<file path="src/rtl/digit_serial_sub.sv">
// digit_serial_sub: A - B - Bin over WIDTH bits, DIGIT bits per clock, LSB digit first.
// Operands arrive and results leave through valid/ready handshakes.
// Optional feature macro: DIGIT_SERIAL_SUB_SAT_EN (unsigned saturation to zero on underflow).
module digit_serial_sub #(
  parameter int unsigned WIDTH = 8,
  parameter int unsigned DIGIT = 2
) (
  input  logic             clk,
  input  logic             rst_n,
  input  logic             in_valid,
  output logic             in_ready,
  input  logic [WIDTH-1:0] in_A,
  input  logic [WIDTH-1:0] in_B,
  input  logic             in_Bin,
  output logic             out_valid,
  input  logic             out_ready,
  output logic [WIDTH-1:0] out_Diff,
  output logic             out_Bout,
  output logic             out_Zero
);

  localparam int unsigned NDIG = WIDTH / DIGIT;
  localparam int unsigned CW   = (NDIG > 1) ? $clog2(NDIG) : 1;

  // Reject parameter combinations that do not split into whole digits
  if (WIDTH < 1 || DIGIT < 1 || DIGIT > WIDTH || (WIDTH % DIGIT) != 0) begin : g_bad_params
    $error("digit_serial_sub: need 1 <= DIGIT <= WIDTH and WIDTH %% DIGIT == 0");
  end

  typedef enum logic [1:0] {IDLE, RUN, DONE} state_t;

  state_t           state, state_nxt;
  logic [WIDTH-1:0] a_sh, b_sh, res_sh;
  logic             borrow;
  logic [CW-1:0]    cnt;
  logic             load, last;
  logic [DIGIT:0]   dig;
  logic [WIDTH-1:0] res_nxt, diff_fin;

  assign in_ready = (state == IDLE) | ((state == DONE) & out_ready);
  assign load     = in_valid & in_ready;
  assign last     = (cnt == CW'(NDIG - 1));

  // One digit of subtraction; the top bit of the (DIGIT+1)-bit result is the borrow out
  assign dig      = {1'b0, a_sh[DIGIT-1:0]} - {1'b0, b_sh[DIGIT-1:0]} - (DIGIT+1)'(borrow);
  assign res_nxt  = (res_sh >> DIGIT) | (WIDTH'(dig[DIGIT-1:0]) << (WIDTH - DIGIT));

  // Final result as presented, clamped to zero on underflow when saturation is built in
`ifdef DIGIT_SERIAL_SUB_SAT_EN
  assign diff_fin = dig[DIGIT] ? '0 : res_nxt;
`else
  assign diff_fin = res_nxt;
`endif

  // State register
  always_ff @(posedge clk or negedge rst_n) begin
    if (!rst_n) state <= IDLE;
    else        state <= state_nxt;
  end

  // Next-state logic
  always_comb begin
    state_nxt = state;
    case (state)
      IDLE:    if (in_valid) state_nxt = RUN;
      RUN:     if (last) state_nxt = DONE;
      DONE:    if (out_ready) state_nxt = in_valid ? RUN : IDLE;
      default: state_nxt = IDLE;
    endcase
  end

  // Operand/result shift registers, chained borrow and digit counter
  always_ff @(posedge clk or negedge rst_n) begin
    if (!rst_n) begin
      a_sh   <= '0;
      b_sh   <= '0;
      res_sh <= '0;
      borrow <= 1'b0;
      cnt    <= '0;
    end else if (load) begin
      a_sh   <= in_A;
      b_sh   <= in_B;
      res_sh <= '0;
      borrow <= in_Bin;
      cnt    <= '0;
    end else if (state == RUN) begin
      a_sh   <= a_sh >> DIGIT;
      b_sh   <= b_sh >> DIGIT;
      res_sh <= res_nxt;
      borrow <= dig[DIGIT];
      cnt    <= last ? '0 : cnt + CW'(1);
    end
  end

  // Result registers: loaded on the last digit, frozen until the next operation completes
  always_ff @(posedge clk or negedge rst_n) begin
    if (!rst_n) begin
      out_valid <= 1'b0;
      out_Diff  <= '0;
      out_Bout  <= 1'b0;
      out_Zero  <= 1'b0;
    end else begin
      out_valid <= (state_nxt == DONE);
      if (state == RUN && last) begin
        out_Diff <= diff_fin;
        out_Bout <= dig[DIGIT];
        out_Zero <= (diff_fin == '0);
      end
    end
  end

endmodule
</file>
<file path="config.mk">
export PLATFORM = ihp-sg13g2
export DESIGN_NAME = digit_serial_sub
export DESIGN_NICKNAME = d
export VERILOG_FILES = /design/src/rtl/digit_serial_sub.sv
export SDC_FILE = /design/constraint.sdc
export NUM_CORES = 1
export LEC_CHECK = 0
export BUFFER_PORTS_ARGS = -buffer_cell sg13g2_buf_2
export CORE_UTILIZATION = 35
export DETAILED_ROUTE_END_ITERATION = 16
export PLACE_DENSITY = 0.58
export SKIP_CTS_REPAIR_TIMING = 1
export SYNTH_ARGS = -nofsm -noshare
export SYNTH_HDL_FRONTEND = slang
export SYNTH_SLANG_ARGS = --single-unit
export TNS_END_PERCENT = 20
</file>
<file path="constraint.sdc">
create_clock -name clk -period 2.1 [get_ports clk]
set_input_delay 0.105 -clock clk [delete_from_list [all_inputs] [get_ports clk]]
set_output_delay 0.105 -clock clk [all_outputs]
set_load 0.02 [all_outputs]
</file>
==> metrics.txt, run 1 <==
run status complete, no violations; main area contributors after synthesis dfrbpq_1 60%, o21ai_1 9.1%, mux2_1 3.6%; pins over their fanout limit 0; CP required ~2.2 ns; CTS buffer count 9; worst vdd ir 0.00486 V; Syn Inst Count 161; GRT Residual Overflow 0; Max-Cap Viols 0; Clock Tree Buf Depth 2; first-pass GRT wire length 8160 µm; total core area 8360 µm²; Area Growth Syn to Fin 15.0%; largest net degree at the start of global routing 9; gr usage total 0.0476; worst slew pin tran 0.230 ns; Antenna diodes 0; Crit Path Category reg2reg; # Taps 0; antenna violations before repair 0; full die area approximately 16000 µm²; vias in the first global route 1331; CTS tree built; Post-Syn Area per Cell 18.7 µm²; die height about 130 µm; post-route ant nets 0; crit start category register; most frequent cells in the layout 37 x dfrbpq_1, 32 x buf_2, 30 x o21ai_1; Critical-path top delay cell nor2b_2; Die Width ~130 µm; DRC Markers 0; commonest non-fill, non-tap cell in the layout dfrbpq_1; P per Cell Area 751 nW/µm²; syn nets about 180; clock transition at the registers of the reported paths 0.04 ns; DRT iter0 DRCs 86; Leak 322 nW; nature of the critical path endpoint register; Data arrival, critical path 1.18 ns; Yosys top cell by area dfrbpq_1; Nets 233; Worst-Skew Late Latency 0.23 ns; Routed WL between 4000 and 5000 µm; number of synthesized register bits 37; I/O pin count 33; DR pass1 iterations 4; Netlist cell types 27; Tcrit/Tclk final 0.514; Ys Warns 1; Min-Delay Path Class in2reg; Initial Utilization 0.360; Mapped Area 3010 µm²; crit-path leading delay family simple AND/OR/NAND/NOR gates; Crit path buffers/inverters 1; Post-DP HPWL ~3800 µm; Slew Viols, Final 0; Metal4 wire len 41 µm; input/output buffers 32; WL Metal3 2430 µm; register area share after synthesis 0.603; dpl cell area 3310 µm²; worst-path maximum fanout 8; Hold Startpoint in_B[0]; num rows 24; Max transition margin 0.908; post-synth top area share 0.603; H-tree Lvls 3; CP Launch Point state[0]; Metal2 wire length 2490 µm; fmax 927 MHz; share of cells above drive strength 1 0.225; Final Skew 0.00503 ns; RSZ-0062 raised after global routing false; Final min period 1.08 ns; critical-path cell list nor2b_2 -> nand2_2 -> buf_1 -> o21ai_1; clk sink count 37; routed wire length per instance 23.3 µm; final hold vios 0; Root Driver buf_4; worst reg2reg path startpoint state[0]; Setup Viol. Count Final 0; gpl congestion ~0.50; vias per cell 5.78; Setup TNS 0 ns; final std cell area, no fill 3460 µm²; Max stage delay on crit path 0.26 ns; Vias 1231
==> through the flow <==
stage | hold slack [ns] | instances | setup slack [ns] | total power [W] | util
global route | 0.0306 | 213 | 0.894 | 0.00277 | 0.414
global placement | 0.272 | 201 | 1.02 | 0.00230 | 0.396
detailed placement | 0.277 | 201 | 1.01 | 0.00230 | 0.396
CTS | 0.0350 | 213 | 0.997 | 0.00262 | 0.414
floorplan | 0.201 | 161 | 1.20 | 0.00209 | -
finish | 0.0411 | 213 | 1.02 | 0.00260 | 0.414
==> path summary, 6_finish.rpt <==
| check | endpoint | slack, ns | depth (start not counted) |
|---|---|---|---|
| max in group asynchronous | res_sh[4] | 1.47 | 3 |
| worst min register to register | out_Diff[5] | 0.28 | 2 |
| min in group asynchronous | a_sh[2] | 0.11 | 1 |
| worst max-delay path | out_Diff[6] | 1.02 | 4 |
| worst max register to register | out_Diff[6] | 1.02 | 4 |
| worst min-delay path | b_sh[0] | 0.04 | 3 |
==> cell type report <==
class                   instances  area, µm²
flip-flops and latches         37       1810
fillers                       522       4900
clock buffers                   9        131
inverters                      19        103
repair buffers                 47        399
clock inverters                 3       16.3
multi-input cells              98        996
==> registers in the layout (all words and copies together), names as in the netlist <==
register,count
b_sh,8
out_Diff,8
out_valid,1
res_sh,6
borrow,1
a_sh,8
state,1
out_Zero,1
cnt,2
out_Bout,1
==> tightest hold or removal path, cell delays in order <==
cell	delay [ns]
buf_2	0.06
nand2_1	0.03
o21ai_1	0.04
==> kinds of logic after synthesis <==
logic type | after synthesis | synth area share
compound gates | 44 | 0.140
xor+xnor | 5 | 0.0241
buf+inv | 26 | 0.0658
flops | 37 | 0.603
mux | 6 | 0.0362
simple gates | 43 | 0.131
==> report_power, final <==
group	switching (W)	internal [W]
combinational	0.000436	0.000330
sequential	0.000112	0.00139
clock	0.000161	0.000161
==> cell usage after synthesis <==
| cell | count |
|---|---|
| nor3_2 | 1 |
| nand2_1 | 9 |
| dfrbpq_1 | 37 |
| nor2b_2 | 2 |
| a21o_1 | 1 |
| and2_1 | 2 |
| o21ai_1 | 30 |
| buf_2 | 2 |
| a22oi_1 | 10 |
| nor4_1 | 1 |
| nand3b_1 | 1 |
| nor2b_1 | 2 |
| mux2_1 | 6 |
| buf_8 | 2 |
| and2_2 | 1 |
| buf_4 | 1 |
| nand4_1 | 1 |
| xnor2_1 | 3 |
| nand2_2 | 2 |
| nor2_1 | 7 |
| nand2b_1 | 4 |
| a21oi_1 | 3 |
| nand2b_2 | 1 |
| xor2_1 | 2 |
| buf_1 | 2 |
| inv_1 | 19 |
| nand3_1 | 9 |
==> layer usage <==
layer,part of all wire,global-route usage
Metal5,0,0
Metal3,0.49,0.0821
Metal2,0.50,0.112
Metal4,0.0083,0
Note: power is estimated with default switching activity, not from simulation.
==> run 2, diff against run 1 <==
==> constraint.sdc (replaced) <==
create_clock -name clk -period 1.09 [get_ports clk]
set_input_delay 0.0545 -clock clk [delete_from_list [all_inputs] [get_ports clk]]
set_output_delay 0.0545 -clock clk [all_outputs]
set_load 0.02 [all_outputs]
==> run 2 against run 1 <==
Combinational power increased by 110%. First-iteration DRC count shrank 62%. Clock power grew 92%. Critical path type unchanged. Largest cell class unchanged. Largest power group unchanged.
==> metrics.txt, run 2 (same netlist as run 1, synthesis figures left out) <==
Largest regs a_sh x8, b_sh x8, out_Diff x8; Root Driver buf_4; DR pass1 iterations 4 (unchanged); Max transition margin 0.884 (-0.0240); num rows 24 (unchanged); vias in the first global route 1311 (-1.5%); GRT Residual Overflow 0 (unchanged); input/output buffers 32 (unchanged); Max-Cap Viols 0 (unchanged); Clock Tree Buf Depth 2 (unchanged); Final Skew 0.00532 ns (+0.000286 ns); RSZ-0062 raised after global routing false; post-route ant nets 0 (unchanged); pins over their fanout limit 0 (unchanged); final hold vios 0 (unchanged); # Taps 0 (unchanged); Metal2 wire length 2770 µm (+11%); Setup TNS 0 ns (unchanged); commonest non-fill, non-tap cell in the layout dfrbpq_1; placed insts 205 (+2.0%); crit start category register; WL Metal3 2350 µm (-3.2%); die height 128 µm (unchanged); nature of the critical path endpoint register; CTS buffer count 9 (unchanged); CTS tree built; H-tree Lvls 3 (unchanged); run status complete, no violations; DRT iter0 DRCs 33 (-62%); Setup Viol. Count Final 0 (unchanged); vias per cell 5.59 (-3.3%); fmax 1020 MHz (+9.6%); gpl congestion 0.499 (-0.50%); Metal4 wire len 54 µm (+32%); Nets 245 (+5.2%); Final min period 0.984 ns (-0.0945 ns); Antenna diodes 0 (unchanged); Area Growth Syn to Fin 21.3%; Tcrit/Tclk final 0.903 (+0.389); Final Total Pwr 0.00513 W (+98%); share of cells above drive strength 1 0.244 (+0.0191); Layout fillers 520 (-0.38%); clock transition at the registers of the reported paths 0.04 ns (about the same); gr usage total 0.0481 (+0.000446); worst slew pin tran 0.290 ns (+0.0603 ns); most frequent cells in the layout 37 x dfrbpq_1, 36 x buf_2, 30 x o21ai_1; first-pass GRT wire length 8160 µm (about the same); final std cell area, no fill 3650 µm² (+5.5%); Crit Path Category reg2reg; Slew Viols, Final 0 (unchanged); Data arrival, critical path 1.09 ns (-0.09 ns); routed wire length per instance 23.0 µm (-1.4%); I/O pin count 33 (unchanged); DRC Markers 0 (unchanged); Routed WL 5180 µm (+4.2%); Final Worst Setup Slack 0.106 ns (-0.915 ns); Vias 1258 (+2.2%); antenna violations before repair 0 (unchanged); CP required 1.20 ns (-1.00 ns); total core area 8360 µm² (unchanged); clk sink count 37 (unchanged); Min-Delay Path Class in2reg; Initial Utilization 0.360 (unchanged); worst-path maximum fanout 7 (-1); Post-DP HPWL 3990 µm (+4.6%); P per Cell Area 1410 nW/µm² (+87%); Die Width 128 µm (unchanged); Finished Layout Cells 225 (+5.6%); Leak 312 nW (-3.2%); largest net degree at the start of global routing 9 (unchanged); Worst-Skew Late Latency 0.23 ns (about the same); dpl cell area 3370 µm² (+1.6%); pre-CTS WS 0.0990 ns (-0.915 ns); full die area 16300 µm² (unchanged); worst vdd ir 0.00630 V (+30%); Top Layer Used Metal4
[run 2: area by class of cell]
cell class	count	area, µm²	area share
clock buffers	9	131	0.0358
clock inverters	3	16.3	0.00448
inverters	19	103	0.0284
multi-input cells	98	996	0.273
flip-flops and latches	37	1810	0.497
repair buffers	59	588	0.161
[run 2: worst max-delay path, stage by stage, from the launching register on]
cell and delay, ns:
dfrbpq_1 0.21, nand2b_1 0.07, nand3b_1 0.27, nand2_2 0.12, buf_4 0.14, o21ai_1 0.06
[run 2: report_power, final]
group	switching [W]	total (W)	internal, W
clock	0.000306	0.000617	0.000310
combinational	0.000872	0.00161	0.000736
sequential	0.000217	0.00291	0.00269
total	0.00140	0.00513	0.00373
[run 2: metrics by stage]
stage               utilization  hold WS (ns)
global route              0.436        0.0246
detailed placement        0.403         0.229
CTS                       0.420       -0.0120
finish                    0.436        0.0358
floorplan                     -         0.150
global placement          0.403         0.226
[run 2: metal layers]
metal,vias to the layer above,GRT usage
Metal1,703,-
Metal2,540,0.119
Metal3,15,0.0778
Metal4,0,0
Metal5,-,0
[run 2: final timing paths]
path | from | endpoint | cells after the start | slack (ns)
max | out_valid | a_sh[4] | 5 | 0.11
min | in_A[0] | a_sh[0] | 3 | 0.04
max reg2reg | out_valid | a_sh[4] | 5 | 0.11
min reg2reg | out_Diff[5] | out_Diff[5] | 2 | 0.28
max in group asynchronous | rst_n | a_sh[1] | 2 | 0.73
min in group asynchronous | rst_n | a_sh[4] | 1 | 0.06
